`src/rtl/msg_stream_framer.sv`:
```
// Purpose: buffers an InBus word stream in a FIFO and emits framed words on OutBus
//          with Start/End/Mod markers, truncating messages longer than MaxMsgWords.
// Latency: 2 cycles from input accept to OutBus_Valid (FIFO empty, Ready high); 1 word/cycle.
// Backpressure: OutBus_Ready low holds the output slice; the FIFO fills, then InBus_DataAck drops.
// Optional feature macro: MSGPARSE_STATS_EN builds the statistics counters; otherwise Stat_* are 0.
// Ports: clk/reset (async, active low); InBus_* ingress word stream with DataAck;
//        OutBus_* framed egress stream with Ready; Stat_MsgCount/Stat_DropCount saturating counters.
module msg_stream_framer #(
  parameter int WordWidth     = 64,
  parameter int Bits          = 3,
  parameter int FifoDepthLog2 = 4,
  parameter int MaxMsgWords   = 256,
  parameter int CntWidth      = 16
) (
  input  logic                 clk,
  input  logic                 reset,
  input  logic                 InBus_DataValid,
  input  logic                 InBus_LastWord,
  input  logic [WordWidth-1:0] InBus_Data,
  input  logic [Bits-1:0]      InBus_DataMod,
  output logic                 InBus_DataAck,
  input  logic                 OutBus_Ready,
  output logic                 OutBus_Valid,
  output logic                 OutBus_Start_Msg,
  output logic                 OutBus_End_Msg,
  output logic [Bits-1:0]      OutBus_Mod,
  output logic [WordWidth-1:0] OutBus_Data,
  output logic                 OutBus_Error,
  output logic [CntWidth-1:0]  Stat_MsgCount,
  output logic [CntWidth-1:0]  Stat_DropCount
);

  localparam int Depth = 2 ** FifoDepthLog2;
  localparam int PtrW  = FifoDepthLog2 + 1;
  localparam int EntW  = WordWidth + Bits + 1;
  localparam int WcntW = $clog2(MaxMsgWords) + 1;

  typedef enum logic [1:0] {ST_IDLE, ST_IN_MSG, ST_DROP} state_t;

  logic [EntW-1:0]      mem_q [Depth];
  logic [PtrW-1:0]      wr_ptr_q, wr_ptr_d, rd_ptr_q, rd_ptr_d;
  logic                 ack_q, ack_d;
  state_t               state_q, state_d;
  logic [WcntW-1:0]     wcnt_q, wcnt_d;
  logic                 vld_q, vld_d, start_q, start_d, end_q, end_d, err_q, err_d;
  logic [Bits-1:0]      mod_q, mod_d;
  logic [WordWidth-1:0] data_q, data_d;

  logic                 fifo_empty, wr_en, pop, nxt_full;
  logic [EntW-1:0]      rd_ent;
  logic                 rd_last;
  logic [Bits-1:0]      rd_mod;
  logic [WordWidth-1:0] rd_data;

  assign fifo_empty = (wr_ptr_q == rd_ptr_q);
  assign wr_en      = InBus_DataValid && ack_q;
  // DROP consumes words without using the output slice, so it ignores Ready.
  assign pop        = !fifo_empty && ((state_q == ST_DROP) || !vld_q || OutBus_Ready);

  assign rd_ent  = mem_q[rd_ptr_q[FifoDepthLog2-1:0]];
  assign rd_last = rd_ent[EntW-1];
  assign rd_mod  = rd_ent[WordWidth +: Bits];
  assign rd_data = rd_ent[WordWidth-1:0];

  always_ff @(posedge clk) begin
    if (wr_en) begin
      mem_q[wr_ptr_q[FifoDepthLog2-1:0]] <= {InBus_LastWord, InBus_DataMod, InBus_Data};
    end
  end

  always_comb begin
    wr_ptr_d = wr_en ? wr_ptr_q + PtrW'(1) : wr_ptr_q;
    rd_ptr_d = pop   ? rd_ptr_q + PtrW'(1) : rd_ptr_q;
    // Ack is registered from next-cycle occupancy, so it never depends on DataValid.
    nxt_full = (wr_ptr_d[PtrW-1] != rd_ptr_d[PtrW-1]) &&
               (wr_ptr_d[PtrW-2:0] == rd_ptr_d[PtrW-2:0]);
    ack_d    = !nxt_full;

    state_d = state_q;
    wcnt_d  = wcnt_q;
    vld_d   = vld_q;
    start_d = start_q;
    end_d   = end_q;
    err_d   = err_q;
    mod_d   = mod_q;
    data_d  = data_q;

    if (vld_q && OutBus_Ready) vld_d = 1'b0;

    if (pop) begin
      case (state_q)
        ST_IDLE: begin
          vld_d   = 1'b1;
          start_d = 1'b1;
          end_d   = rd_last;
          err_d   = 1'b0;
          mod_d   = rd_last ? rd_mod : '0;
          data_d  = rd_data;
          wcnt_d  = WcntW'(1);
          state_d = rd_last ? ST_IDLE : ST_IN_MSG;
        end
        ST_IN_MSG: begin
          vld_d   = 1'b1;
          start_d = 1'b0;
          data_d  = rd_data;
          wcnt_d  = wcnt_q + WcntW'(1);
          err_d   = 1'b0;
          end_d   = 1'b0;
          mod_d   = '0;
          if (rd_last) begin
            end_d   = 1'b1;
            mod_d   = rd_mod;
            state_d = ST_IDLE;
          end else if ((wcnt_q + WcntW'(1)) == WcntW'(MaxMsgWords)) begin
            // Length limit reached: close the message here as truncated.
            end_d   = 1'b1;
            err_d   = 1'b1;
            state_d = ST_DROP;
          end
        end
        ST_DROP: begin
          if (rd_last) state_d = ST_IDLE;
        end
        default: state_d = ST_IDLE;
      endcase
    end
  end

  always_ff @(posedge clk or negedge reset) begin
    if (!reset) begin
      wr_ptr_q <= '0;
      rd_ptr_q <= '0;
      ack_q    <= 1'b0;
      state_q  <= ST_IDLE;
      wcnt_q   <= '0;
      vld_q    <= 1'b0;
      start_q  <= 1'b0;
      end_q    <= 1'b0;
      err_q    <= 1'b0;
      mod_q    <= '0;
      data_q   <= '0;
    end else begin
      wr_ptr_q <= wr_ptr_d;
      rd_ptr_q <= rd_ptr_d;
      ack_q    <= ack_d;
      state_q  <= state_d;
      wcnt_q   <= wcnt_d;
      vld_q    <= vld_d;
      start_q  <= start_d;
      end_q    <= end_d;
      err_q    <= err_d;
      mod_q    <= mod_d;
      data_q   <= data_d;
    end
  end

  assign InBus_DataAck    = ack_q;
  assign OutBus_Valid     = vld_q;
  assign OutBus_Start_Msg = start_q;
  assign OutBus_End_Msg   = end_q;
  assign OutBus_Error     = err_q;
  assign OutBus_Mod       = mod_q;
  assign OutBus_Data      = data_q;

`ifdef MSGPARSE_STATS_EN
  logic [CntWidth-1:0] msg_cnt_q, msg_cnt_d, drop_cnt_q, drop_cnt_d;

  // Both counters saturate at all-ones.
  always_comb begin
    msg_cnt_d  = msg_cnt_q;
    drop_cnt_d = drop_cnt_q;
    if (vld_q && OutBus_Ready && end_q && (msg_cnt_q != '1)) msg_cnt_d = msg_cnt_q + CntWidth'(1);
    if (pop && (state_q == ST_DROP) && (drop_cnt_q != '1)) drop_cnt_d = drop_cnt_q + CntWidth'(1);
  end

  always_ff @(posedge clk or negedge reset) begin
    if (!reset) begin
      msg_cnt_q  <= '0;
      drop_cnt_q <= '0;
    end else begin
      msg_cnt_q  <= msg_cnt_d;
      drop_cnt_q <= drop_cnt_d;
    end
  end

  assign Stat_MsgCount  = msg_cnt_q;
  assign Stat_DropCount = drop_cnt_q;
`else
  assign Stat_MsgCount  = '0;
  assign Stat_DropCount = '0;
`endif

endmodule

```
`config.mk`:
```
export PLATFORM = asap7
export DESIGN_NAME = msg_stream_framer
export DESIGN_NICKNAME = d
export VERILOG_FILES = /design/src/rtl/msg_stream_framer.sv
export SDC_FILE = /design/constraint.sdc
export NUM_CORES = 1
export LEC_CHECK = 0
export ABC_AREA = 1
export CORE_MARGIN = 1
export CORE_UTILIZATION = 50
export CORNER = WC
export DETAILED_ROUTE_END_ITERATION = 16
export DONT_BUFFER_PORTS = 1
export GPL_ROUTABILITY_DRIVEN = 0
export GPL_TIMING_DRIVEN = 0
export PLACE_DENSITY = 0.68
export SLEW_MARGIN = 20
export SYNTH_ARGS = -nofsm -noshare
export SYNTH_HDL_FRONTEND = slang
export SYNTH_SLANG_ARGS = --single-unit
```
`constraint.sdc`:
```
# times in ps, capacitances in fF
create_clock -name clk -period 960 [get_ports clk]
set_input_delay 192 -clock clk [delete_from_list [all_inputs] [get_ports clk]]
set_output_delay 192 -clock clk [all_outputs]
set_load 1 [all_outputs]
```
==> out/qor.csv, run 1 <==
metric,value,unit
critical path's top delay family,simple AND/OR/NAND/NOR gates,
Cell Pwr Density,8310,mW/mm2
die area,0.00172,mm2
post-CTS setup buffer count,0,
Slew @ Worst Pin,217,ps
routed vias/inst,8.60,
Cells after DPL,6513,
flop and latch count out of synthesis,1181,
WP data required,1078,ps
final hold violations,0,
maximum VDD drop,3090,uV
Min Hold Slack,12.0,ps
DR pass1 iterations,4,
final worst-path cycle share,0.671,
cell area after synthesis,781,um2
post_cts resized,0,
root buf cell,BUFx8,
GRT Total Usage,0.157,
"Arr. time, crit path",762,ps
Fmax,1550,MHz
flop2flop setup slack,316,ps
layout cell share with drive strength beyond 1,0.212,
status,completed,
first-pass GRT wire length,32200,um
"Avg Cell Area, Syn",0.130,um2
largest net degree at the start of global routing,65,
clk_skew,18.2,ps
Synth area leaders,"DFFHQNx1 (41%), AO21x1 (21%), NOR2x1 (12%)",
Leak Pwr,9.05,uW
Max Root-Sink Buffers,3,
Routed Wire Length,23300,um
Critical Path Fanout Max,10,
Remaining DRCs,0,
worst hold path type,input port to async pin,
Setup crit start kind,register,
Initial Util,0.502,
CP max stage delay,120,ps
final setup fails,0,
total number of vias,57100,
Core Box Area,0.00156,mm2
post-synth cell types,35,
# diodes,0,
post-route setup TNS,0,ps
FF-to-FF End,OutBus_Data[44],
Worst setup EP type,register,
worst reg2reg path depth,9,
Clock Sinks,1181,
die extent in x,41.5,um
clock slew at reported path FFs,26,ps
crit path capture,OutBus_Data[44],
Slowest cell on crit path,DFFASRHQNx1,
Setup crit start,state_q[1],
Post-Syn Instances,6024,
post-layout min period,644,ps
Post-Layout Cell Count,6644,
global route overflow,0,
"Buf+Inv Stages, Crit Path",4,
vias in the first global route,48200,
port buffer count,0,
RSZ-0062 raised after global routing,no,
Clock Latency Late Sink,160,ps
Synthesis Warnings,1,
post-route ant nets,0,
Die Y,41.5,um
P&R area growth vs syn,6.01,%
Post-DP HPWL,15500,um
"critical path, cell by cell","INVx2, NAND2x1, AND2x4, AOI21x1, NAND2x2, INVx4, BUFx6f, BUFx6f, AOI21x1",
CTS HTree Levels,3,
"Seq/Total Area, Yosys",0.451,
top-area cell type share of the netlist area,0.406,
pins over their slew limit,0,
row count,146,
I/O pin count,176,
total CTS buffers,69,
Final Power,6880,uW
CP Class,register to register,
max cap viols,0,
Initial DRC Count,1186,
Slew HR,0.323,
Reg2Reg Launch Point,state_q[1],
Layout Nets,6293,
"area leader, netlist",DFFHQNx1,
CTS tree,built,
routed wire length per instance,3.50,um
stages on the worst setup path,9,
layout by cell type (no fill, tap or decap), types with 5 or more instances in the layout:
cell type / instances
AND2x2: 196
AND3x1: 23
AO21x1: 1905
AOI21x1: 93
BUFx10: 6
BUFx16f: 63
BUFx2: 447
BUFx24: 5
BUFx3: 126
BUFx4f: 20
BUFx6f: 6
BUFx8: 16
DFFASRHQNx1: 93
DFFHQNx1: 1088
INVx1: 101
INVx2: 6
INVx3: 10
NAND2x1: 364
NOR2x1: 1046
OA21x2: 393
OAI21x1: 21
OAI22x1: 67
OR3x1: 6
TIEHIx1: 93
TIELOx1: 32
XOR2x2: 10
worst register-to-register path: stages, from the launching register on:
cell and delay [ps]:
DFFASRHQNx1 120, INVx2 35, NAND2x1 58, AND2x4 54, AOI21x1 42, NAND2x2 112
INVx4 46, BUFx6f 52, BUFx6f 53, AOI21x1 31
per-stage QoR:
| step | setup WS (ps) | instance area, um2 | utilization |
|---|---|---|---|
| floorplan | 453 | 786 | - |
| global placement | 296 | 797 | 0.512 |
| detailed placement | 293 | 797 | 0.512 |
| CTS | 307 | 828 | 0.532 |
| global route | 294 | 828 | 0.532 |
| finish | 316 | 828 | 0.532 |
layout make-up:
cell class	count	area (um2)
clock buffers	105	27.8
plain buffers	583	45.4
inverters	108	4.86
repair buffers	3	0.423
flip-flops and latches	1181	353
fillers	8192	728
tie cells	125	5.47
well taps	366	10.7
multi-input cells	4150	378
clock inverters	23	2.71
per-layer routing:
metal	vias to the layer above	global-route usage	wire, um
M7	-	0.000579	12
M3	4374	0.318	11100
M6	4	0	1
M1	20300	-	-
M4	423	0.0450	3050
M2	32000	0.377	8480
M5	8	0.0292	664
logic make-up after synthesis:
kind of cell,after synthesis,synth area share
xor gates and xnor gates,15,0.00310
buffers and inverters,691,0.0644
AOI/OAI and AO/OA,2484,0.295
DFF,1181,0.451
other,2,0.000112
and+or+nand+nor,1651,0.186
report_power, final:
| group | switching, uW | internal, uW | leakage, uW |
|---|---|---|---|
| registers | 390 | 2260 | 3.64 |
| clock network | 423 | 485 | 0.633 |
| logic | 1640 | 1670 | 4.77 |
timing repair:
action	CTS	global route
hold buffers	1	0
setup endpoints to repair	0	0
endpoints found under the hold margin	30	0
sequential cells by signal, summed over array words and instances (netlist names):
name              cells
InBus_DataAck         1
OutBus_Start_Msg      1
OutBus_Valid          1
wcnt_q                9
wr_ptr_q              5
OutBus_Mod            3
rd_ptr_q              5
mem_q              1088
state_q               2
OutBus_Error          1
OutBus_Data          64
OutBus_End_Msg        1
worst min-delay path by stage:
stage | from | to | slack [ps] | depth (start not counted)
2_1_floorplan | OutBus_Error | OutBus_Error | 79 | 1
3_3_place_gp | OutBus_Error | OutBus_Error | 82 | 1
3_5_place_dp | OutBus_Mod[0] | OutBus_Mod[0] | 84 | 1
4_1_cts | reset | OutBus_Data[51] | 0.8 | 0
5_1_grt | reset | OutBus_Data[51] | 1 | 0
6_report | reset | OutBus_Data[51] | 12 | 0
synth_stat cells:
library cell	number
AND2x2	196
AND2x4	1
AND3x1	23
AND3x2	3
AND4x1	1
AO21x1	1905
AOI211x1	1
AOI21x1	93
AOI22x1	4
BUFx12f	1
BUFx2	439
BUFx3	126
BUFx4f	12
BUFx6f	5
DFFASRHQNx1	93
DFFHQNx1	1088
INVx1	101
INVx2	6
INVx4	1
NAND2x1	364
NAND2x2	3
NAND3x1	4
NOR2x1	1046
NOR2x2	1
NOR3x1	2
OA21x2	393
OAI21x1	21
OAI22x1	67
OR3x1	6
OR4x1	1
TIEHIx1	1
TIELOx1	1
XNOR2x2	4
XOR2x1	1
XOR2x2	10
Note: power is estimated with default switching activity, not from simulation.
==> inputs of run 2 (changes only) <==
- clock period: 960 -> 600 ps (I/O delays scaled with it)
==> out/qor.csv, run 2 (same netlist as run 1, synthesis figures left out) <==
metric,value,unit,change
status,"complete, but fails checks",,was completed
failing checks,negative setup slack,,
Clock Sinks,1181,,unchanged
Final WS setup,-2.29,ps,was 316 ps
post-layout min period,602,ps,was 644 ps
Initial DRC Count,1258,,was 1186
final hold violations,0,,unchanged
total number of vias,57800,,was 57100
Reg2Reg Launch Point,rd_ptr_q[0],,was state_q[1]
CP Class,register to register,,unchanged
Worst Hold Path EP,mem_q[13][44],,
routed wl M4,3000,um,was 3050 um
root buf cell,BUFx8,,unchanged
Initial Util,0.502,,unchanged
post-route ant nets,0,,unchanged
M3 wire length,11300,um,was 11100 um
WP data required,713,ps,was 1078 ps
CTS HTree Levels,3,,unchanged
GRT Total Usage,0.160,,was 0.157
Final Power,11100,uW,was 6880 uW
I/O pin count,176,,unchanged
Layout Nets,6455,,was 6293
clock slew at reported path FFs,25,ps,was 26 ps
layout cell share with drive strength beyond 1,0.232,,was 0.212
post-route setup TNS,-2.29,ps,was 0 ps
first-pass GRT wire length,32600,um,was 32200 um
hold_sp,InBus_Data[44],,
Remaining DRCs,0,,unchanged
worst hold stages,2,,
WL M2,8680,um,was 8480 um
Max Root-Sink Buffers,3,,unchanged
max reg flops,1088,,unchanged
Routed Wire Length,23600,um,was 23300 um
flop2flop setup slack,-2,ps,was 316 ps
final setup fails,1,,was 0
worst reg2reg path depth,9,,unchanged
total CTS buffers,69,,unchanged
Clock Latency Late Sink,160,ps,about the same
largest net degree at the start of global routing,94,,was 65
Slew HR,0.357,,was 0.323
die extent in x,41.5,um,unchanged
worst hold path type,input port to register,,was input port to async pin
CTS tree,built,,unchanged
Cell Pwr Density,13200,mW/mm2,was 8310 mW/mm2
P&R area growth vs syn,7.61,%,was 6.01%
DR pass1 iterations,5,,was 4
most frequent cells in the layout,"AO21x1 (1905), DFFHQNx1 (1088), NOR2x1 (1046)",,unchanged
global route overflow,0,,unchanged
max cap viols,0,,unchanged
Post-DP HPWL,15500,um,unchanged
routed vias/inst,8.50,,was 8.60
FF-to-FF End,OutBus_Mod[2],,was OutBus_Data[44]
Setup crit start kind,register,,unchanged
Slew @ Worst Pin,206,ps,was 217 ps
pins over their slew limit,0,,unchanged
routed wire length per instance,3.47,um,was 3.50 um
Fmax,1660,MHz,was 1550 MHz
"most common cell after layout, fill and taps aside",AO21x1,,unchanged
Critical Path Fanout Max,10,,unchanged
die area,0.00172,mm2,unchanged
Worst setup EP type,register,,unchanged
vias in the first global route,49000,,was 48200
row count,146,,unchanged
Die Y,41.5,um,unchanged
# diodes,0,,unchanged
clk_skew,19.4,ps,was 18.2 ps
final worst-path cycle share,1.00,,was 0.671
port buffer count,0,,unchanged
Leak Pwr,9.22,uW,was 9.05 uW
Core Box Area,0.00156,mm2,unchanged
"Arr. time, crit path",715,ps,was 762 ps
maximum VDD drop,4930,uV,was 3090 uV
# fillers,8266,,was 8192
run 2: changes by cell type in the layout (fill, tap and decap cells not counted):
cell	before	now
BUFx8	16	17
BUFx16f	63	65
BUFx10	6	5
BUFx3	126	130
BUFx6f	6	8
BUFx2	447	601
run 2: area by class of cell:
type                            instances  area [um2]  area share
Tie cell                              125        5.47     0.00650
Sequential cell                      1181         353       0.419
Clock inverter                         23        2.71     0.00323
Multi-Input combinational cell       4150         378       0.450
Timing Repair Buffer                  166        12.9      0.0154
Clock buffer                          105        27.8      0.0330
Inverter                              108        4.86     0.00578
Tap cell                              366        10.7      0.0127
Buffer                                582        45.4      0.0540
run 2: worst max-delay path, cell delays in order, from the launching register on:
cell and delay (ps):
DFFASRHQNx1 112, BUFx3 55, BUFx3 62, BUFx2 79, BUFx2 80, AO21x1 47
AO21x1 35, NAND2x1 26, AOI22x1 23, OAI22x1 29
run 2: how the worst max path moves through the flow:
stage | to | slack, ps | start
6_report | OutBus_Mod[2] | -2 | rd_ptr_q[0]
3_3_place_gp | OutBus_Data[14] | -37 | state_q[1]
2_1_floorplan | wcnt_q[6] | 130 | state_q[1]
5_1_grt | OutBus_Mod[0] | -1 | rd_ptr_q[0]
4_1_cts | mem_q[15][41] | 4 | wr_ptr_q[0]
3_5_place_dp | OutBus_Data[15] | -42 | state_q[1]
run 2: timing repair:
item | in CTS | in global routing
pin swaps | 1 | 0
hold buffers | 135 | 23
hold endpoints to repair | 502 | 98
setup buffers | 4 | 2
setup endpoints to repair | 118 | 64
gates cloned | 0 | 0
run 2: per-stage QoR:
step / area (um2) / instances / utilization / setup WS, ps / hold WS [ps]
floorplan: 786 / 6147 / - / 130 / 79.0
global placement: 797 / 6513 / 0.512 / -37.1 / 81.9
detailed placement: 797 / 6513 / 0.512 / -42.5 / 84.3
CTS: 838 / 6780 / 0.539 / 3.90 / 0.000916
global route: 841 / 6806 / 0.540 / -0.962 / 0.136
finish: 841 / 6806 / 0.540 / -2.29 / 8.69
run 2: per-layer routing:
| metal | up-vias | track usage | part of all wire |
|---|---|---|---|
| M6 | 6 | 0 | 0.000042 |
| M2 | 32400 | 0.383 | 0.37 |
| M4 | 386 | 0.0434 | 0.13 |
| M5 | 8 | 0.0267 | 0.025 |
| M7 | - | 0.000579 | 0.00055 |
| M3 | 4401 | 0.326 | 0.48 |
| M1 | 20600 | - | - |
run 2: report_power, final:
group | internal (uW) | switching [uW]
sequential | 3620 | 624
combinational | 2720 | 2650
clock | 775 | 679
==> inputs of run 3 (changes only) <==
--- a/config.mk
+++ b/config.mk
@@ -16,2 +16,3 @@
 export PLACE_DENSITY = 0.68
+export RECOVER_POWER = 100
 export SLEW_MARGIN = 20
==> constraint.sdc (replaced) <==
# times in ps, capacitances in fF
create_clock -name clk -period 600 [get_ports clk]
set_input_delay 30 -clock clk [delete_from_list [all_inputs] [get_ports clk]]
set_output_delay 30 -clock clk [all_outputs]
set_load 1 [all_outputs]
==> out/qor.csv, run 3 (same netlist as run 1, synthesis figures left out) <==
metric,value,unit,change
first-pass GRT wire length,32700,um,was 32600 um
# diodes,0,,unchanged
Core Box Area,0.00156,mm2,unchanged
RSZ-0062 raised after global routing,no,,
Reg area,353,um2,unchanged
GR Util M2,0.381,,was 0.383
max reg flops,1088,,unchanged
post-layout min period,591,ps,was 602 ps
Clock Sinks,1181,,unchanged
routed wire length per instance,3.31,um,was 3.47 um
routed wl M4,2980,um,was 3000 um
I/O pin count,176,,unchanged
root buf cell,BUFx8,,unchanged
final setup fails,0,,was 1
Leak Pwr,9.47,uW,was 9.22 uW
"critical path, cell by cell","INVx1, BUFx3, BUFx2, BUFx2, AO21x1, AO21x1, NAND2x1, OA21x2, NOR2x1, AOI21x1",,"was BUFx3, BUFx3, BUFx2, BUFx2, AO21x1, AO21x1, NAND2x1, AOI22x1, OAI22x1"
Slowest cell on crit path,DFFASRHQNx1,,unchanged
"Arr. time, crit path",726,ps,was 715 ps
Clock Latency Late Sink,160,ps,about the same
Critical Path Fanout Max,10,,unchanged
Post-DP HPWL,15500,um,unchanged
multi-input logic area,378,um2,unchanged
Slew @ Worst Pin,320,ps,was 206 ps
final worst-path cycle share,0.986,,was 1.00
die area,0.00172,mm2,unchanged
total CTS buffers,69,,unchanged
GRT M3 Usage,0.327,,was 0.326
clock slew at reported path FFs,25,ps,about the same
"most common cell after layout, fill and taps aside",AO21x1,,unchanged
Slew HR,0.000742,,was 0.357
vias in the first global route,50600,,was 49000
GRT Total Usage,0.159,,was 0.160
global route overflow,0,,unchanged
Routed Wire Length,23500,um,was 23600 um
clk_skew,18.9,ps,was 19.4 ps
"Buf+Inv Stages, Crit Path",4,,unchanged
WP data required,735,ps,was 713 ps
CTS HTree Levels,3,,unchanged
M3 wire length,11300,um,about the same
layout cell share with drive strength beyond 1,0.263,,was 0.232
dpl ws,-42.5,ps,unchanged
most frequent cells in the layout,"AO21x1 (1905), DFFHQNx1 (1088), NOR2x1 (1046)",,unchanged
P&R area growth vs syn,10.1,%,was 7.61%
Fmax,1690,MHz,was 1660 MHz
Setup crit start kind,register,,unchanged
DR pass1 iterations,5,,unchanged
final core utilization,0.553,,was 0.540
Final Power,11100,uW,about the same
M4 GRT Util,0.0428,,was 0.0434
row count,146,,unchanged
total number of vias,59000,,was 57800
Cells after DPL,6513,,unchanged
CTS tree,built,,unchanged
CP Class,register to register,,unchanged
CP max stage delay,106,ps,was 112 ps
post-route ant nets,0,,unchanged
# fillers,8264,,was 8266
Post-Layout Cell Count,7083,,was 6806
routed vias/inst,8.33,,was 8.50
port buffer count,0,,unchanged
Initial DRC Count,1237,,was 1258
Min Hold Slack,13.9,ps,was 8.69 ps
Initial Util,0.502,,unchanged
Layout Nets,6732,,was 6455
die extent in x,41.5,um,unchanged
Remaining DRCs,0,,unchanged
maximum VDD drop,4920,uV,was 4930 uV
status,completed,,"was complete, but fails checks"
busiest metal layer after global routing,M2,,unchanged
pins over their slew limit,0,,unchanged
final hold violations,0,,unchanged
Worst setup EP type,register,,unchanged
Final WS setup,8.64,ps,was -2.29 ps
largest net degree at the start of global routing,94,,unchanged
Die Y,41.5,um,unchanged
max cap viols,0,,unchanged
WL M2,8590,um,was 8680 um
critical path's top delay family,buffers and inverters,,unchanged
Max Root-Sink Buffers,3,,unchanged
worst hold path type,input port to register,,unchanged
Cell Pwr Density,13000,mW/mm2,was 13200 mW/mm2
[run 3: area by class of cell]
| type | instances | area share |
|---|---|---|
| multi-input combinational | 4150 | 0.440 |
| sequential | 1181 | 0.410 |
| buffer | 582 | 0.0528 |
| timing repair buffer | 443 | 0.0378 |
| clock buffer | 105 | 0.0323 |
| tap | 366 | 0.0124 |
| tie | 125 | 0.00636 |
| inverter | 108 | 0.00561 |
| clock inverter | 23 | 0.00315 |
[run 3: timing repair]
action / in CTS / in global routing
endpoints found under the setup margin: 118 / 75
pin swaps: 1 / 1
hold buffers: 431 / 1
hold endpoints to repair: 1193 / 27
setup buffers: 4 / 5
gates cloned: 0 / 0
[run 3: worst paths after layout]
path | slack [ps] | startpoint | end | depth (start not counted)
setup / recovery | 9 | rd_ptr_q[0] | OutBus_Data[19] | 10
hold / removal | 14 | OutBus_Ready | OutBus_Valid | 6
setup reg to reg | 9 | rd_ptr_q[0] | OutBus_Data[19] | 10
hold reg to reg | 85 | OutBus_Mod[0] | OutBus_Mod[0] | 1
max in group asynchronous | 140 | reset | OutBus_Data[21] | 9
min in group asynchronous | 48 | reset | OutBus_Data[55] | 7
[run 3: metrics by stage]
step | cell area, um2 | TNS (ps)
2_1_floorplan | 786 | 0
3_3_place_gp | 797 | -2179
3_5_place_dp | 797 | -2567
4_1_cts | 860 | 0
5_1_grt | 860 | 0
6_report | 860 | 0
[run 3: metal layers]
| layer | part of all wire | vias up |
|---|---|---|
| M1 | - | 21200 |
| M7 | 0.00038 | - |
| M3 | 0.48 | 4435 |
| M2 | 0.37 | 33000 |
| M6 | 0.00013 | 2 |
| M5 | 0.024 | 10 |
| M4 | 0.13 | 402 |
[run 3: tightest hold or removal path, delay by kind of cell]
kind / cells / cell delay, ps
compound gates: 1 / 27
buf+inv: 4 / 110
simple gates: 1 / 27
[run 3: where the power goes]
part           switching [uW]  total [uW]  internal, uW
Combinational            2670        5440          2770
Clock                     680        1460           775
Sequential                623        4240          3620
Total                    3970       11100          7160
